File: config.mk
export PLATFORM = asap7
export DESIGN_NAME = lsu_dcache_if_flat
export DESIGN_NICKNAME = d
export VERILOG_FILES = /design/src/rtl/lsu_dcache_if_if.sv /design/src/rtl/lsu_dcache_if.sv /design/src/flat_wrapper.sv
export SDC_FILE = /design/constraint.sdc
export NUM_CORES = 1
export LEC_CHECK = 0
export ABC_AREA = 0
export CAP_MARGIN = 20
export CORE_ASPECT_RATIO = 0.7
export CORE_MARGIN = 2
export CORE_UTILIZATION = 30
export CORNER = WC
export DETAILED_ROUTE_END_ITERATION = 6
export DONT_BUFFER_PORTS = 1
export GPL_TIMING_DRIVEN = 1
export PLACE_DENSITY = 0.49
export SLEW_MARGIN = 20
export SYNTH_ARGS = -nofsm -noshare
export SYNTH_HDL_FRONTEND = slang
export SYNTH_SLANG_ARGS = --single-unit
File: constraint.sdc
# times in ps, capacitances in fF
create_clock -name ACLK -period 530 [get_ports ACLK]
set_input_delay 79.5 -clock ACLK [delete_from_list [all_inputs] [get_ports ACLK]]
set_output_delay 79.5 -clock ACLK [all_outputs]
set_load 2 [all_outputs]
File: src/rtl/lsu_dcache_if_if.sv
// lsu_dcache_if_if: bundles for the LSU's pipeline-side and cache-side ports.
//   lsu_mem_if : MEM-stage request/response (master = pipeline, slave = LSU)
//   lsu_cpu_if : D-cache CPU port (master = LSU, slave = cache)
interface lsu_mem_if #(parameter int DATA_W = 32, parameter int ADDR_W = 32);
   logic              mem_req;
   logic              mem_ready;
   logic              mem_we;
   logic [2:0]        mem_funct3;
   logic [ADDR_W-1:0] mem_addr;
   logic [DATA_W-1:0] mem_wdata;
   logic              mem_done;
   logic [DATA_W-1:0] mem_rdata;
   logic              mem_exc;
   logic [1:0]        mem_exc_cause;
   modport master (output mem_req, mem_we, mem_funct3, mem_addr, mem_wdata,
                   input  mem_ready, mem_done, mem_rdata, mem_exc, mem_exc_cause);
   modport slave  (input  mem_req, mem_we, mem_funct3, mem_addr, mem_wdata,
                   output mem_ready, mem_done, mem_rdata, mem_exc, mem_exc_cause);
endinterface

interface lsu_cpu_if #(parameter int DATA_W = 32, parameter int ADDR_W = 32);
   logic                cpu_req;
   logic [ADDR_W-1:0]   cpu_req_addr;
   logic                cpu_wr_en;
   logic [DATA_W-1:0]   cpu_wr_data;
   logic [DATA_W/8-1:0] cpu_wr_strb;
   logic                cpu_req_valid;
   logic [DATA_W-1:0]   cpu_req_data;
   logic                busy;
   modport master (output cpu_req, cpu_req_addr, cpu_wr_en, cpu_wr_data, cpu_wr_strb,
                   input  cpu_req_valid, cpu_req_data, busy);
   modport slave  (input  cpu_req, cpu_req_addr, cpu_wr_en, cpu_wr_data, cpu_wr_strb,
                   output cpu_req_valid, cpu_req_data, busy);
endinterface

File: src/rtl/lsu_dcache_if.sv
// lsu_dcache_if: MEM-stage load/store unit in front of the D-cache CPU port.
//   ACLK/ARESETn : clock, asynchronous active-low reset
//   mem (slave)  : pipeline request (we/funct3/addr/wdata), ready, done pulse,
//                  extended load data, exception pulse and held cause
//   cpu (master) : word-aligned cache request with strobes, completion/read
//                  data and the cache busy indication
module lsu_dcache_if #(
   parameter int DATA_W      = 32,
   parameter int ADDR_W      = 32,
   parameter int TIMEOUT_CYC = 1024,
   parameter int TO_W        = $clog2(TIMEOUT_CYC + 1)
) (
   input logic       ACLK,
   input logic       ARESETn,
   lsu_mem_if.slave  mem,
   lsu_cpu_if.master cpu
);
   localparam int CW = (TO_W < 1) ? 1 : TO_W;
   typedef enum logic [1:0] {IDLE, ISSUE, REQ, DONE} state_t;
   state_t            state, state_nx;
   logic              we_q, exc_q;
   logic [2:0]        f3_q;
   logic [1:0]        cause_q, b;
   logic [ADDR_W-1:0] addr_q;
   logic [DATA_W-1:0] wdata_q, rdata_q, lane, ext;
   logic [CW-1:0]     cnt;
   logic              accept, illegal, misalign, to_hit;
   assign accept   = mem.mem_req && state == IDLE;
   assign illegal  = (mem.mem_funct3 inside {3'b011, 3'b110, 3'b111}) || (mem.mem_we && mem.mem_funct3[2]);
   assign misalign = (mem.mem_funct3[1:0] == 2'b01 && mem.mem_addr[0]) ||
                     (mem.mem_funct3[1:0] == 2'b10 && mem.mem_addr[1:0] != 2'b00);
   assign to_hit   = (TIMEOUT_CYC != 0) && (cnt == CW'(TIMEOUT_CYC - 1));
   assign b        = addr_q[1:0];
   assign lane     = cpu.cpu_req_data >> {b, 3'b000};
   // funct3[2] selects zero extension (BU/HU); funct3[1:0] selects the size
   assign ext = f3_q[1:0] == 2'b00 ? {{24{~f3_q[2] & lane[7]}}, lane[7:0]} :
                f3_q[1:0] == 2'b01 ? {{16{~f3_q[2] & lane[15]}}, lane[15:0]} : lane;
   always_comb begin
      state_nx          = state;
      mem.mem_ready     = state == IDLE;
      mem.mem_done      = state == DONE;
      cpu.cpu_req       = state == REQ;
      cpu.cpu_wr_en     = state == REQ && we_q;
      mem.mem_rdata     = rdata_q;
      mem.mem_exc       = exc_q;
      mem.mem_exc_cause = cause_q;
      cpu.cpu_req_addr  = {addr_q[ADDR_W-1:2], 2'b00};
      cpu.cpu_wr_data   = !we_q ? '0 : f3_q[1:0] == 2'b00 ? {4{wdata_q[7:0]}} :
                          f3_q[1:0] == 2'b01 ? {2{wdata_q[15:0]}} : wdata_q;
      cpu.cpu_wr_strb   = !we_q ? 4'b0000 : f3_q[1:0] == 2'b00 ? 4'b0001 << b :
                          f3_q[1:0] == 2'b01 ? 4'b0011 << b : 4'b1111;
      unique case (state)
         // an idle cache at accept skips the ISSUE wait so CPU_REQ rises the next cycle
         IDLE:  if (accept && !illegal && !misalign) state_nx = cpu.busy ? ISSUE : REQ;
         ISSUE: if (!cpu.busy) state_nx = REQ;
         REQ:   state_nx = cpu.cpu_req_valid ? DONE : to_hit ? IDLE : REQ;
         DONE:  state_nx = IDLE;
      endcase
   end
   always_ff @(posedge ACLK or negedge ARESETn) begin
      if (!ARESETn) begin
         state   <= IDLE;
         we_q    <= 1'b0;
         f3_q    <= '0;
         addr_q  <= '0;
         wdata_q <= '0;
         rdata_q <= '0;
         exc_q   <= 1'b0;
         cause_q <= '0;
         cnt     <= '0;
      end else begin
         state <= state_nx;
         exc_q <= 1'b0;
         cnt   <= state == REQ ? cnt + 1'b1 : '0;
         if (accept) begin
            we_q    <= mem.mem_we;
            f3_q    <= mem.mem_funct3;
            addr_q  <= mem.mem_addr;
            wdata_q <= mem.mem_wdata;
         end
         if (accept && (illegal || misalign)) begin
            exc_q   <= 1'b1;
            cause_q <= illegal ? 2'b10 : 2'b01;
         end
         if (state == REQ && cpu.cpu_req_valid && !we_q) rdata_q <= ext;
         // completion on the terminal-count cycle takes priority over the watchdog
         if (state == REQ && !cpu.cpu_req_valid && to_hit) begin
            exc_q   <= 1'b1;
            cause_q <= 2'b11;
         end
      end
   end
endmodule
File: src/flat_wrapper.sv
// flat-port wrapper written by rule: the top's interface ports become plain ports
module lsu_dcache_if_flat 
#(
   parameter int DATA_W      = 32,
   parameter int ADDR_W      = 32,
   parameter int TIMEOUT_CYC = 1024,
   parameter int TO_W        = $clog2(TIMEOUT_CYC + 1)
)
  (ACLK, ARESETn, mem_mem_req, mem_mem_we, mem_mem_funct3, mem_mem_addr, mem_mem_wdata, mem_mem_ready, mem_mem_done, mem_mem_rdata, mem_mem_exc, mem_mem_exc_cause, cpu_cpu_req, cpu_cpu_req_addr, cpu_cpu_wr_en, cpu_cpu_wr_data, cpu_cpu_wr_strb, cpu_cpu_req_valid, cpu_cpu_req_data, cpu_busy);
  lsu_mem_if #(.DATA_W(DATA_W), .ADDR_W(ADDR_W)) mem_i ();
  lsu_cpu_if #(.DATA_W(DATA_W), .ADDR_W(ADDR_W)) cpu_i ();
  input logic ACLK;
  input logic ARESETn;
  input wire logic [$bits(mem_i.mem_req)-1:0] mem_mem_req;
  input wire logic [$bits(mem_i.mem_we)-1:0] mem_mem_we;
  input wire logic [$bits(mem_i.mem_funct3)-1:0] mem_mem_funct3;
  input wire logic [$bits(mem_i.mem_addr)-1:0] mem_mem_addr;
  input wire logic [$bits(mem_i.mem_wdata)-1:0] mem_mem_wdata;
  output wire logic [$bits(mem_i.mem_ready)-1:0] mem_mem_ready;
  output wire logic [$bits(mem_i.mem_done)-1:0] mem_mem_done;
  output wire logic [$bits(mem_i.mem_rdata)-1:0] mem_mem_rdata;
  output wire logic [$bits(mem_i.mem_exc)-1:0] mem_mem_exc;
  output wire logic [$bits(mem_i.mem_exc_cause)-1:0] mem_mem_exc_cause;
  output wire logic [$bits(cpu_i.cpu_req)-1:0] cpu_cpu_req;
  output wire logic [$bits(cpu_i.cpu_req_addr)-1:0] cpu_cpu_req_addr;
  output wire logic [$bits(cpu_i.cpu_wr_en)-1:0] cpu_cpu_wr_en;
  output wire logic [$bits(cpu_i.cpu_wr_data)-1:0] cpu_cpu_wr_data;
  output wire logic [$bits(cpu_i.cpu_wr_strb)-1:0] cpu_cpu_wr_strb;
  input wire logic [$bits(cpu_i.cpu_req_valid)-1:0] cpu_cpu_req_valid;
  input wire logic [$bits(cpu_i.cpu_req_data)-1:0] cpu_cpu_req_data;
  input wire logic [$bits(cpu_i.busy)-1:0] cpu_busy;
  assign mem_i.mem_req = mem_mem_req;
  assign mem_i.mem_we = mem_mem_we;
  assign mem_i.mem_funct3 = mem_mem_funct3;
  assign mem_i.mem_addr = mem_mem_addr;
  assign mem_i.mem_wdata = mem_mem_wdata;
  assign mem_mem_ready = mem_i.mem_ready;
  assign mem_mem_done = mem_i.mem_done;
  assign mem_mem_rdata = mem_i.mem_rdata;
  assign mem_mem_exc = mem_i.mem_exc;
  assign mem_mem_exc_cause = mem_i.mem_exc_cause;
  assign cpu_cpu_req = cpu_i.cpu_req;
  assign cpu_cpu_req_addr = cpu_i.cpu_req_addr;
  assign cpu_cpu_wr_en = cpu_i.cpu_wr_en;
  assign cpu_cpu_wr_data = cpu_i.cpu_wr_data;
  assign cpu_cpu_wr_strb = cpu_i.cpu_wr_strb;
  assign cpu_i.cpu_req_valid = cpu_cpu_req_valid;
  assign cpu_i.cpu_req_data = cpu_cpu_req_data;
  assign cpu_i.busy = cpu_busy;
  lsu_dcache_if #(.DATA_W(DATA_W), .ADDR_W(ADDR_W), .TIMEOUT_CYC(TIMEOUT_CYC), .TO_W(TO_W)) u_core (.ACLK(ACLK), .ARESETn(ARESETn), .mem(mem_i), .cpu(cpu_i));
endmodule
File: asap7_excerpts/config.mk
# Some lines of asap7/config.mk
# A value set with ?= is a default, which the design's own settings replace.
export DONT_USE_CELLS          = *x1p*_ASAP7* *xp*_ASAP7*
export DONT_USE_CELLS          += SDF* ICG*
export PLACE_DENSITY ?= 0.60
export MIN_ROUTING_LAYER       ?= M2
export MIN_CLK_ROUTING_LAYER   ?= M4
export MAX_ROUTING_LAYER       ?= M7
File: asap7_excerpts/tech.lef
# Some lines of asap7/lef/asap7_tech_1x_201209.lef
LAYER M1
  TYPE ROUTING ;
  DIRECTION VERTICAL ;
  PITCH 0.036 ;
  WIDTH 0.018 ;
END M1
LAYER M2
  TYPE ROUTING ;
  DIRECTION HORIZONTAL ;
  WIDTH 0.018 ;
  PITCH 0.045 0.036 ;
END M2
LAYER M3
  TYPE ROUTING ;
  DIRECTION VERTICAL ;
  PITCH 0.036 ;
  WIDTH 0.018 ;
END M3
LAYER M4
  TYPE ROUTING ;
  DIRECTION HORIZONTAL ;
  PITCH 0.048 ;
  WIDTH 0.024 ;
END M4
LAYER M5
  TYPE ROUTING ;
  DIRECTION VERTICAL ;
  PITCH 0.048 ;
  WIDTH 0.024 ;
END M5
LAYER M6
  TYPE ROUTING ;
  DIRECTION HORIZONTAL ;
  PITCH 0.064 ;
  WIDTH 0.032 ;
END M6
LAYER M7
  TYPE ROUTING ;
  DIRECTION VERTICAL ;
  PITCH 0.064 ;
  WIDTH 0.032 ;
  TYPE ROUTING ;
  DIRECTION VERTICAL ;
END M7
# Some lines of asap7/lef/asap7sc7p5t_28_R_1x_220121a.lef
SITE asap7sc7p5t
  CLASS CORE ;
  SIZE 0.054 BY 0.270 ;
END asap7sc7p5t
File: asap7_excerpts/setRC.tcl
# Some lines of asap7/setRC.tcl
# kohm/um and fF/um, for estimates until the routed wires are extracted.
set_layer_rc -layer M2 -resistance 4.62311E-02 -capacitance 1.84542E-01
set_layer_rc -layer M3 -resistance 3.63251E-02 -capacitance 1.53955E-01
set_layer_rc -layer M4 -resistance 2.03083E-02 -capacitance 1.89434E-01
set_layer_rc -layer M5 -resistance 1.93005E-02 -capacitance 1.71593E-01
set_layer_rc -layer M6 -resistance 1.18619E-02 -capacitance 1.76146E-01
set_layer_rc -layer M7 -resistance 1.25311E-02 -capacitance 1.47030E-01
set_wire_rc -signal -resistance 3.23151E-02 -capacitance 1.73323E-01
set_wire_rc -clock -resistance 5.13971E-02 -capacitance 1.44549E-01
File: asap7_excerpts/cells.lib
/* Parts of the Liberty data used for synthesis and timing (excerpt, values as in the source).
   Cells: for some kinds of gate, the type with the most instances after synthesis of run 1. Some
   cells of the worst setup path after synthesis of run 1 are included. Delay tables are given for
   some arcs of that path, cut to the rows and columns near its slews and loads. Units and nominal
   conditions, the same in each file, are given once. Other cells, attributes and tables are
   omitted. */
/* asap7/lib/NLDM/asap7sc7p5t_AO_RVT_SS_nldm_211120.lib.gz */
library (asap7sc7p5t_AO_RVT_SS_nldm_211120) {
  delay_model : table_lookup;
  capacitive_load_unit (1,ff);
  leakage_power_unit : "1pW";
  time_unit : "1ps";
  voltage_unit : "1V";
  nom_temperature : 100;
  nom_voltage : 0.63;
  operating_conditions (PVT_0P63V_100C) {
    process : 1;
    temperature : 100;
    voltage : 0.63;
  }
  cell (AO21x1_ASAP7_75t_R) {
    area : 0.08748;
    leakage_power () {
      value : 1595.57;
    }
    pin (Y) {
      direction : output;
      function : "(A1 * A2) + (B)";
    }
    pin (A1) {
      direction : input;
      capacitance : 0.514506;
    }
    pin (A2) {
      direction : input;
      capacitance : 0.528252;
    }
    pin (B) {
      direction : input;
      capacitance : 0.529141;
    }
  }
}
/* asap7/lib/NLDM/asap7sc7p5t_INVBUF_RVT_SS_nldm_220122.lib.gz */
library (asap7sc7p5t_INVBUF_RVT_SS_nldm_211120) {
  cell (BUFx2_ASAP7_75t_R) {
    area : 0.0729;
    leakage_power () {
      value : 1885.9;
    }
    pin (Y) {
      direction : output;
      function : "A";
    }
    pin (A) {
      direction : input;
      capacitance : 0.5065;
    }
  }
  cell (INVx1_ASAP7_75t_R) {
    area : 0.04374;
    leakage_power () {
      value : 707.158;
    }
    pin (Y) {
      direction : output;
      function : "!A";
    }
    pin (A) {
      direction : input;
      capacitance : 0.578766;
    }
  }
}
/* asap7/lib/NLDM/asap7sc7p5t_SEQ_RVT_SS_nldm_220123.lib */
library (asap7sc7p5t_SEQ_RVT_SS_nldm_220123) {
  lu_table_template (delay_template_7x7) {
    variable_1 : input_net_transition;
    variable_2 : total_output_net_capacitance;
  }
  cell (DFFASRHQNx1_ASAP7_75t_R) {
    area : 0.37908;
    leakage_power () {
      value : 4004.39;
    }
    pin (QN) {
      direction : output;
      function : "IQN";
      timing () {
        related_pin : "CLK";
        timing_sense : non_unate;
        timing_type : rising_edge;
        cell_fall (delay_template_7x7) {
          index_1 ("5, 10");
          index_2 ("2.88, 5.76, 11.52");
          values ( \
            "103.894, 124.444, 157.11", \
            "105.75, 126.286, 158.988" \
          );
        }
      }
    }
    pin (CLK) {
      direction : input;
      capacitance : 0.433982;
    }
    pin (D) {
      direction : input;
      capacitance : 0.527811;
    }
    pin (RESETN) {
      direction : input;
      capacitance : 0.704025;
    }
    pin (SETN) {
      direction : input;
      capacitance : 1.02641;
    }
    ff (IQN,IQNN) {
      clear : "!SETN";
      clocked_on : "CLK";
      next_state : "!D";
      preset : "!RESETN";
    }
  }
}
/* asap7/lib/NLDM/asap7sc7p5t_SIMPLE_RVT_SS_nldm_211120.lib.gz */
library (asap7sc7p5t_SIMPLE_RVT_SS_nldm_211120) {
  lu_table_template (delay_template_7x7_x1) {
    variable_1 : input_net_transition;
    variable_2 : total_output_net_capacitance;
  }
  cell (NAND2x1_ASAP7_75t_R) {
    area : 0.08748;
    pin (Y) {
      direction : output;
      function : "(!A) + (!B)";
      timing () {
        related_pin : "A";
        timing_sense : negative_unate;
        timing_type : combinational;
        cell_rise (delay_template_7x7_x1) {
          index_1 ("40, 80, 160");
          index_2 ("0.72, 1.44, 2.88");
          values ( \
            "27.0473, 32.5429, 42.1174", \
            "36.5192, 44.0199, 56.3233", \
            "49.6106, 59.9014, 76.6312" \
          );
        }
      }
    }
    pin (A) {
      direction : input;
      capacitance : 0.924899;
    }
    pin (B) {
      direction : input;
      capacitance : 0.924444;
    }
  }
  cell (OR3x1_ASAP7_75t_R) {
    area : 0.08748;
    pin (Y) {
      direction : output;
      function : "(A) + (B) + (C)";
      timing () {
        related_pin : "C";
        timing_sense : positive_unate;
        timing_type : combinational;
        cell_fall (delay_template_7x7_x1) {
          index_1 ("40, 80, 160");
          index_2 ("2.88, 5.76, 11.52");
          values ( \
            "64.4735, 79.9924, 108.598", \
            "70.8082, 86.4769, 115.17", \
            "79.7669, 95.8531, 124.937" \
          );
        }
      }
    }
    pin (A) {
      direction : input;
      capacitance : 0.549179;
    }
    pin (B) {
      direction : input;
      capacitance : 0.510903;
    }
    pin (C) {
      direction : input;
      capacitance : 0.511424;
    }
  }
  cell (OR4x1_ASAP7_75t_R) {
    area : 0.10206;
    pin (Y) {
      direction : output;
      function : "(A) + (B) + (C) + (D)";
      timing () {
        related_pin : "D";
        timing_sense : positive_unate;
        timing_type : combinational;
        cell_fall (delay_template_7x7_x1) {
          index_1 ("10, 20, 40, 80");
          index_2 ("1.44, 2.88");
          values ( \
            "64.2198, 74.318", \
            "66.0229, 76.118", \
            "69.2171, 79.3043", \
            "74.7798, 84.9038" \
          );
        }
      }
    }
    pin (A) {
      direction : input;
      capacitance : 0.553988;
    }
    pin (B) {
      direction : input;
      capacitance : 0.50988;
    }
    pin (C) {
      direction : input;
      capacitance : 0.505853;
    }
    pin (D) {
      direction : input;
      capacitance : 0.524946;
    }
  }
  cell (OR5x1_ASAP7_75t_R) {
    area : 0.11664;
    pin (Y) {
      direction : output;
      function : "(A) + (B) + (C) + (D) + (E)";
      timing () {
        related_pin : "E";
        timing_sense : positive_unate;
        timing_type : combinational;
        cell_fall (delay_template_7x7_x1) {
          index_1 ("40, 80");
          index_2 ("1.44, 2.88");
          values ( \
            "83.8743, 95.0801", \
            "89.0235, 100.183" \
          );
        }
      }
    }
    pin (A) {
      direction : input;
      capacitance : 0.483058;
    }
    pin (B) {
      direction : input;
      capacitance : 0.434739;
    }
    pin (C) {
      direction : input;
      capacitance : 0.433194;
    }
    pin (D) {
      direction : input;
      capacitance : 0.434474;
    }
    pin (E) {
      direction : input;
      capacitance : 0.47167;
    }
  }
}
Cells and area after synthesis of run 1, for the excerpt's cell types
Instances and area: DFFASRHQNx1 (count 116, area of all instances 43.973 µm²); AO21x1 (count 115, area of all instances 10.060 µm²); INVx1 (count 97, area of all instances 4.243 µm²); BUFx2 (count 96, area of all instances 6.998 µm²); NAND2x1 (count 61, area of all instances 5.336 µm²); OR3x1 (count 4, area of all instances 0.350 µm²); OR4x1 (count 3, area of all instances 0.306 µm²); OR5x1 (count 1, area of all instances 0.117 µm²); types not in the excerpt (19) (count 228, area of all instances 24.144 µm²); all cells (count 721, area of all instances 95.528 µm²).

Slew, load and delay along the worst setup path after synthesis of run 1
Ideal clock, no wire load.

Path kind: flip-flop to flip-flop. Clock arrival at the launching flip-flop: 0.0 ps.

Arc by arc: DFFASRHQNx1 (timing arc CLK->QN, edges rise->fall, input slew 0.0 ps, fanout 5, output load 3.25 fF, cell delay 104.7 ps); OR5x1 (timing arc E->Y, edges fall->fall, input slew 63.6 ps, fanout 4, output load 2.42 fF, cell delay 94.5 ps); OR3x1 (timing arc C->Y, edges fall->fall, input slew 44.4 ps, fanout 5, output load 2.95 fF, cell delay 65.5 ps); OR4x1 (timing arc D->Y, edges fall->fall, input slew 40.9 ps, fanout 4, output load 2.31 fF, cell delay 75.4 ps); OR4x1 (timing arc D->Y, edges fall->fall, input slew 38.9 ps, fanout 3, output load 2.71 fF, cell delay 77.9 ps); NAND2x1 (timing arc A->Y, edges fall->rise, input slew 42.6 ps, fanout 1, output load 0.53 fF, cell delay 26.2 ps).

Arrival time: 444.3 ps. Required time: 492.3 ps. Slack: 48.0 ps.

==> results.md, run 1 <==
- Run status: finished clean
- Global-route wire length before repair: 4.022 mm
- Area of the multi-input gates: 40.23 um2
- Worst-Margin Slew: 208.8 ps
- Design Area, Final: 114.7 um2
- DIE HEIGHT: 18.93 um
- Seq. cell area: 43.97 um2
- Synth cell types: 27
- Synth top area cells: DFFASRHQNx1 (46%), AO21x1 (11%), BUFx2 (7.3%)
- Largest net degree at the start of global routing: 117
- Initial core utilization: 0.3080
- Hold_sp: cpu_cpu_req_data[16]
- Synth cell count leaders: DFFASRHQNx1 (116), AO21x1 (115), INVx1 (97)
- Vias/cell: 6.951
- Fin crit period: 508.9 ps
- Final ANT Viol Nets: 0
- Avg Cell Area, Syn: 0.1325 um2
- Yosys top cell by area: DFFASRHQNx1
- Area Growth Syn to Fin: 20.05%
- Clk_skew: 7.581 ps
- Startpoint Class: flop
- Max Slew Vio Count: 0
- Maximum vdd drop: 3.664 mV
- Total global routing overflow: 0
- Hold crit path type: in -> reg
- IO Pins: 212
- Share of cells above drive strength 1: 0.3252
- Layout Nets: 1001
- Worst R2R Path Depth: 5
- Sequential share of the synthesized area: 0.4603
- Critical Path Fanout Max: 11
- Final Hold Fails: 0
- Setup TNS: 0 ps
- Clock edge transition at the registers on the reported setup and hold paths: 17 ps
- Critical path type: reg -> out
- Slew headroom: 0.3475
- Lkg Pwr: 1098 nW
- DRT iter0 DRCs: 168
- Htree depth: 4
- DP Area: 98.82 um2
- CTS tree: built
- Data arrival time of the worst path: 429 ps
- Cell with the most instances after synthesis: DFFASRHQNx1
- GP Congestion: 0.5386
- Crit path required time: 451 ps
- # diodes: 0
- Number of max-cap violations: 0
- Final setup violation count: 0
- CTS max path bufs: 2
- # DRC: 0
- Warning count from the yosys run: 1
- Drt first pass iters: 4
- Clock Sink Count: 116
- Overall routed net length: 2.810 mm
- CP Capture Type: output pin
- CORE AREA: 310.2 um2
- I/O Buffers: 0
- Synthesized instance count: 721
- Share of the synthesized area in the top cell type: 0.4603
- Seq cells post-synth: 116
- Post-route clock period utilization: 0.9602
- Mapped Area: 95.53 um2
- Die area: 479.5 um2
- Inserted Clock Buffers: 17
- Worst Setup SP: u_core.f3_q[1]
- Total GRT Usage: 0.06884
- Row count: 54
- Post-synth ARST share: 1.000
- Hold Crit Depth: 3
- RSZ-0062 raised after global routing: false
- Layout fillers: 1577
- Clk root buf: BUFx8
- Worst r2r src: u_core.cnt[2]
- Power density over cell area: 11340 nW/um2
- Wire per inst: 2.768 um
- Detailed-route via count: 7055
- Ys flop type: DFFASRHQNx1
- Die X: 25.33 um
- Fmax: 1965 MHz
- Clock Latency Late Sink: 112 ps
- Post-DP HPWL: 2.061 mm
- Vias in the first global route: 6400
[what timing repair did]
item,in CTS,in global routing
hold endpoints to repair,197,18
setup buffers,4,0
hold buffers,105,2
setup endpoints to repair,22,0
[report_power, final]
part | total (W) | leakage, nW | internal (W) | switching (W)
registers | 0.000396 | 271 | 0.000332 | 0.0000634
logic | 0.000603 | 681 | 0.000258 | 0.000345
clock network | 0.000302 | 145 | 0.000203 | 0.0000990
total | 0.00130 | 1100 | 0.000792 | 0.000507
[cells by family after synthesis]
| family | count (synthesis) | share of synthesized area |
|---|---|---|
| AOI/OAI and AO/OA | 209 | 0.2338 |
| and+or+nand+nor | 199 | 0.1839 |
| buffers and inverters | 193 | 0.1177 |
| DFF | 116 | 0.4603 |
| xor gates and xnor gates | 2 | 0.003358 |
| other | 2 | 0.0009158 |
[cell type report]
| type | instances | share of cell area |
|---|---|---|
| Sequential cell | 116 | 0.3834 |
| Clock buffer | 24 | 0.05568 |
| Tap cell | 108 | 0.02746 |
| Timing Repair Buffer | 136 | 0.09598 |
| Tie cell | 118 | 0.04500 |
| Multi-Input combinational cell | 410 | 0.3508 |
| Inverter | 97 | 0.03712 |
| Clock inverter | 6 | 0.004577 |
[metal layers]
metal / GRT usage / vias up / part of all wire / routed length, um
M1: - / 2533 / - / -
M2: 0.1578 / 3933 / 0.42 / 1174
M3: 0.1111 / 429 / 0.39 / 1105
M4: 0.03827 / 160 / 0.10 / 292
M5: 0.03676 / 0 / 0.085 / 238
M6: 0 / 0 / 0 / 0
M7: 0 / - / 0 / 0
[worst paths after layout]
kind	to	slack, ps
setup / recovery	cpu_cpu_wr_data[13]	21
hold / removal	u_core.mem.mem_rdata[8]	9
setup reg to reg	u_core.mem.mem_exc_cause[0]	38
hold reg to reg	u_core.mem.mem_rdata[28]	83
max in group asynchronous	u_core.f3_q[0]	437
min in group asynchronous	u_core.addr_q[29]	19
[layout by cell type, fill, tap and decap left out, types with 7 or more instances in the layout]
cell type / synthesis / final
AND2x2: 68 / 68
AND3x1: 15 / 15
AO21x1: 115 / 115
AO22x1: 7 / 7
AOI211x1: 8 / 8
AOI22x1: 24 / 24
BUFx16f: 0 / 17
BUFx2: 96 / 127
DFFASRHQNx1: 116 / 116
INVx1: 97 / 96
NAND2x1: 61 / 61
NOR2x1: 33 / 33
OA211x2: 40 / 40
OR2x2: 12 / 12
TIEHIx1: 1 / 116
[critical path, cell delays in order (launching register included)]
cell and delay (ps):
DFFASRHQNx1 112, NAND2x1 62, BUFx3 62, NAND2x1 17, OA211x2 63
[through the flow]
step / std cells / util / setup slack (ps) / hold WS (ps) / total power, W
final: 1015 / 0.3697 / 21.08 / 8.800 / 0.001301
after global routing: 1015 / 0.3697 / 0.6427 / 2.254 / 0.001359
after CTS: 1011 / 0.3668 / 13.61 / 2.838 / 0.001314
after detailed placement: 872 / 0.3186 / 44.77 / 56.96 / 0.0009665
after global placement: 872 / 0.3186 / 47.98 / 57.10 / 0.0009651
after floorplan: 837 / - / 48.00 / 51.25 / 0.0009237
[sequential cells by signal, summed over array words and instances, names as in the netlist]
name                      cells
u_core.f3_q                   3
u_core.mem.mem_exc            1
u_core.wdata_q               32
u_core.cnt                   11
u_core.we_q                   1
u_core.mem.mem_rdata         32
u_core.addr_q                32
u_core.state                  2
u_core.mem.mem_exc_cause      2
(Power assumes the default switching activity.)
==> run 2, diff against run 1 <==
PLACE_DENSITY = not set   (was 0.49)
==> run 2 against run 1 <==
Largest power group unchanged. Final cell count up 0.20%. Critical path type unchanged. Die area unchanged. Register-to-register slack worse by 2 ps. Sequential cell count did not move. Via count is 0.20% higher. Clock-buffer cell count rose by 3. Combinational power about the same.
==> results.md, run 2 (synthesis results as in run 1) <==
- Run status: finished clean
- Number of max-cap violations: 0
- Final setup violation count: 0
- GP Congestion: 0.5372
- I/O Buffers: 0
- Clock Latency Late Sink: 113 ps
- Overall routed net length: 2.817 mm
- Share of cells above drive strength 1: 0.3289
- Fmax: 1946 MHz
- RSZ-0062 raised after global routing: false
- Final WS setup: 16.19 ps
- Area Growth Syn to Fin: 20.83%
- Layout Nets: 1002
- Critical Path Fanout Max: 20
- Data arrival time of the worst path: 434 ps
- Clk root buf: BUFx8
- Post-DP HPWL: 2.083 mm
- Clock edge transition at the registers on the reported setup and hold paths: 17 ps
- Initial core utilization: 0.3080
- # DRC: 0
- Post-route insts no fill: 1017
- Inserted Clock Buffers: 17
- # diodes: 0
- Commonest non-fill, non-tap cell in the layout: BUFx2
- Htree depth: 4
- Placed Cells: 872
- Worst-Margin Slew: 220.3 ps
- Crit path required time: 451 ps
- Largest net degree at the start of global routing: 117
- Most frequent cells in the layout: BUFx2 (125), DFFASRHQNx1 (116), TIEHIx1 (116)
- Detailed-route via count: 7069
- Total global routing overflow: 0
- CORE AREA: 310.2 um2
- IO Pins: 212
- Clk_skew: 8.574 ps
- CTS max path bufs: 2
- CP Capture Type: output pin
- DIE HEIGHT: 18.93 um
- Post-Place Worst Slack: 42.14 ps
- Startpoint Class: flop
- Global-route wire length before repair: 3.976 mm
- Max Slew Vio Count: 0
- Die X: 25.33 um
- DRT iter0 DRCs: 182
- Vias/cell: 6.951
- Final ANT Viol Nets: 0
- Clock Sink Count: 116
- Drt first pass iters: 4
- Vias in the first global route: 6367
- Fin crit period: 513.8 ps
- Lkg Pwr: 1109 nW
- Die area: 479.5 um2
- Post-route clock period utilization: 0.9695
- Row count: 54
- CTS tree: built
- Hold WS: 6.240 ps
- Maximum vdd drop: 4.476 mV
- Slew headroom: 0.3116
- Setup TNS: 0 ps
- Final Hold Fails: 0
- Total GRT Usage: 0.06858
- Wire per inst: 2.770 um
- Hold crit path type: in -> reg
- Power density over cell area: 11440 nW/um2
- Critical path type: reg -> out
==> run 2: cell types whose count changed in the layout (fill, tap and decap cells not counted) <==
cell	previous run	this run
NAND2x1	61	60
INVx1	96	95
BUFx2	127	125
BUFx6f	4	3
NAND2x2	0	1
INVx4	4	1
BUFx10	2	5
BUFx24	1	2
BUFx4f	0	1
INVx3	1	2
INVx5	1	2
BUFx16f	17	16
BUFx3	3	6
==> run 2: timing repair <==
| action | 4_1_cts | 5_1_grt |
|---|---|---|
| setup buffers | 2 | 3 |
| endpoints found under the setup margin | 13 | 13 |
| pin swaps | 0 | 1 |
| hold endpoints to repair | 196 | 24 |
| hold buffers | 103 | 4 |
==> run 2: area by class of cell <==
cell class,count,area [um2]
fillers,1515,194.8
flip-flops and latches,116,43.97
multi-input cells,410,40.28
repair buffers,137,11.21
clock buffers,27,6.998
tie cells,118,5.161
inverters,97,4.287
well taps,108,3.149
clock inverters,4,0.3645
==> run 2: per-layer routing <==
metal | GRT usage | wire [um] | vias to the layer above
M7 | 0 | 0 | -
M6 | 0 | 0 | 0
M5 | 0.04178 | 260 | 2
M4 | 0.03450 | 326 | 173
M3 | 0.1134 | 1161 | 513
M2 | 0.1527 | 1068 | 3845
M1 | - | - | 2536
==> run 2: worst paths after layout <==
path                       slack [ps]  cells past startpoint                          end                startpoint
min in group asynchronous          25                      3     u_core.mem.mem_rdata[16]                   ARESETn
max in group asynchronous         430                      3           u_core.wdata_q[25]                   ARESETn
hold reg to reg                    83                      1     u_core.mem.mem_rdata[20]  u_core.mem.mem_rdata[20]
hold / removal                      6                      3      u_core.mem.mem_rdata[9]      cpu_cpu_req_data[17]
setup reg to reg                   36                      5  u_core.mem.mem_exc_cause[0]             u_core.cnt[2]
setup / recovery                   16                      2           cpu_cpu_wr_data[8]               u_core.we_q
==> run 2: per-stage QoR <==
stage / utilization / power (W) / cell area, um2
after floorplan: - / 0.0009237 / 100.6
after global placement: 0.3180 / 0.0009569 / 98.63
after detailed placement: 0.3180 / 0.0009596 / 98.63
after CTS: 0.3668 / 0.001321 / 113.8
after global routing: 0.3721 / 0.001373 / 115.4
final: 0.3721 / 0.001320 / 115.4
==> run 2: critical path: stages (launching register included) <==
cell and delay [ps]:
DFFASRHQNx1 105, INVx1 93, OA211x2 115
==> run 2: power by group <==
part | leakage, nW | total, W | internal [W] | switching [W]
sequential | 271 | 0.000398 | 0.000332 | 0.0000656
clock | 155 | 0.000319 | 0.000220 | 0.0000987
combinational | 682 | 0.000603 | 0.000260 | 0.000343
total | 1110 | 0.00132 | 0.000812 | 0.000507
==> run 3, diff against run 2 <==
CORE_MARGIN = 1   (was 2)
clock period = 520 ps   (was 530 ps; I/O delays follow)
==> run 3 against run 2 <==
Clock-buffer cell count fell by 1. Combinational power grew 1%. Sequential share of layout area grew 0.10 points. Global-route usage up 0.77 points. Power increased by 0.70%. Sequential cell count is the same. Utilization shrank 0.77 points. Largest power group unchanged. Clock skew fell by 0.73 ps. Critical path type unchanged. Via count shrank 1.9%. Die area down 18%.
==> results.md, run 3 (synthesis results as in run 1) <==
- Vias in the first global route: 6471
- Clock edge transition at the registers on the reported setup and hold paths: 17 ps
- # diodes: 0
- Clk_skew: 7.843 ps
- M2 wire length: 1.065 mm
- GP Congestion: 0.5596
- Final WS setup: 22.86 ps
- Final Hold Fails: 0
- Die area: 394.9 um2
- Critical path, cell by cell: BUFx3 > OR2x2 > OA211x2 > AOI211x1
- Total GRT Usage: 0.07632
- Max Slew Vio Count: 0
- Final setup violation count: 0
- Slowest cell delay on critical path: 117 ps
- Clock Latency Late Sink: 113 ps
- # DRC: 0
- DRT iter0 DRCs: 165
- Vias/cell: 6.799
- Htree depth: 4
- Share of cells above drive strength 1: 0.3297
- CP Capture Type: output pin
- Number of max-cap violations: 0
- Most frequent cells in the layout: BUFx2 (128), DFFASRHQNx1 (116), TIEHIx1 (116)
- Overall routed net length: 2.503 mm
- Run status: finished clean
- Largest net degree at the start of global routing: 117
- RSZ-0062 raised after global routing: false
- Initial core utilization: 0.3024
- CTS max path bufs: 2
- Crit path required time: 442 ps
- Slew headroom: 0.2381
- Detailed-route via count: 6935
- Uppermost layer routed: M5
- Area Growth Syn to Fin: 20.51%
- Lkg Pwr: 1100 nW
- Clk root buf: BUFx8
- Design Power: 0.001329 W
- Total global routing overflow: 0
- DIE HEIGHT: 16.93 um
- Die X: 23.33 um
- Startpoint Class: flop
- Fin crit period: 497.1 ps
- IO Pins: 212
- CTS tree: built
- M4 WL post-DR: 253 um
- Data arrival time of the worst path: 419 ps
- Inserted Clock Buffers: 17
- Critical path type: reg -> out
- Hold crit path type: in -> reg
- Post-Place Worst Slack: 46.03 ps
- Clock Sink Count: 116
- I/O Buffers: 0
- Power density over cell area: 11550 nW/um2
- Critical Path Fanout Max: 8
- Worst-Margin Slew: 243.8 ps
- Row count: 55
- CORE AREA: 315.9 um2
- Worst R2R Setup Slack: 42 ps
- Commonest non-fill, non-tap cell in the layout: BUFx2
- Global-route wire length before repair: 3.653 mm
- Setup TNS: 0 ps
- Maximum vdd drop: 5.061 mV
- Post-DP HPWL: 1.811 mm
- Wire per inst: 2.454 um
- Post-route clock period utilization: 0.9560
- M3 wire len: 1.017 mm
- Final ANT Viol Nets: 0
- Fmax: 2012 MHz
- Layout Nets: 1002
- Critical path's slowest cell: DFFASRHQNx1
- Drt first pass iters: 4
## run 3: cell types whose count changed in the layout (fill, tap and decap cells not counted)
cell / previous run / this run
BUFx4f: 1 / 0
BUFx10: 5 / 3
INVx4: 1 / 0
BUFx8: 5 / 4
INVx6: 0 / 1
BUFx3: 6 / 4
BUFx2: 125 / 128
INVx3: 2 / 6
INVx5: 2 / 0
BUFx16f: 16 / 17
BUFx24: 2 / 1
BUFx6f: 3 / 5
## run 3: path summary, 6_finish.rpt
check / start / depth (start not counted) / endpoint
max reg2reg: u_core.cnt[2] / 5 / u_core.mem.mem_exc_cause[0]
max in group asynchronous: ARESETn / 5 / u_core.mem.mem_rdata[2]
min reg2reg: u_core.mem.mem_rdata[19] / 1 / u_core.mem.mem_rdata[19]
max: u_core.f3_q[0] / 4 / cpu_cpu_wr_data[27]
min: cpu_cpu_req_data[30] / 3 / u_core.mem.mem_rdata[30]
min in group asynchronous: ARESETn / 3 / u_core.mem.mem_rdata[25]
## run 3: metal layers
| layer | GRT usage | up-vias |
|---|---|---|
| M4 | 0.03568 | 170 |
| M2 | 0.1877 | 3771 |
| M5 | 0.03197 | 0 |
| M7 | 0 | - |
| M1 | - | 2537 |
| M3 | 0.1257 | 457 |
| M6 | 0 | 0 |
## run 3: report_power, final
part / leakage (nW) / switching (W) / internal [W]
Clock: 147 / 0.000101 / 0.000210
Combinational: 682 / 0.000346 / 0.000266
Sequential: 271 / 0.0000662 / 0.000338
Total: 1100 / 0.000513 / 0.000815
## run 3: stage by stage
step                  util  hold slack, ps  instances  instance area, um2
detailed placement  0.3134           55.45        876               99.01
global route        0.3644           1.485       1020               115.1
global placement    0.3134           55.33        876               99.01
finish              0.3644           3.809       1020               115.1
floorplan                -           49.75        837               100.6
CTS                 0.3611          0.3661       1015               114.1
## run 3: cell type report
cell class                      count  area [um2]
Sequential cell                   116       43.97
Clock buffer                       26       6.561
Fill cell                        1552       200.8
Tap cell                          110       3.208
Clock inverter                      6      0.4811
Inverter                           97       4.287
Timing Repair Buffer              137       11.17
Tie cell                          118       5.161
Multi-Input combinational cell    410       40.28
## run 3: timing repair
item                       in CTS  in global routing
hold endpoints to repair      196                 35
hold buffers                  104                  3
setup buffers                   3                  0
setup endpoints to repair      20                 20
## run 3: critical path: cells and delay by family (launching register included)
family / cells / cell delay, ps
DFF: 1 / 117
AOI/OAI and AO/OA: 2 / 97
and+or+nand+nor: 1 / 38
buffers and inverters: 1 / 55
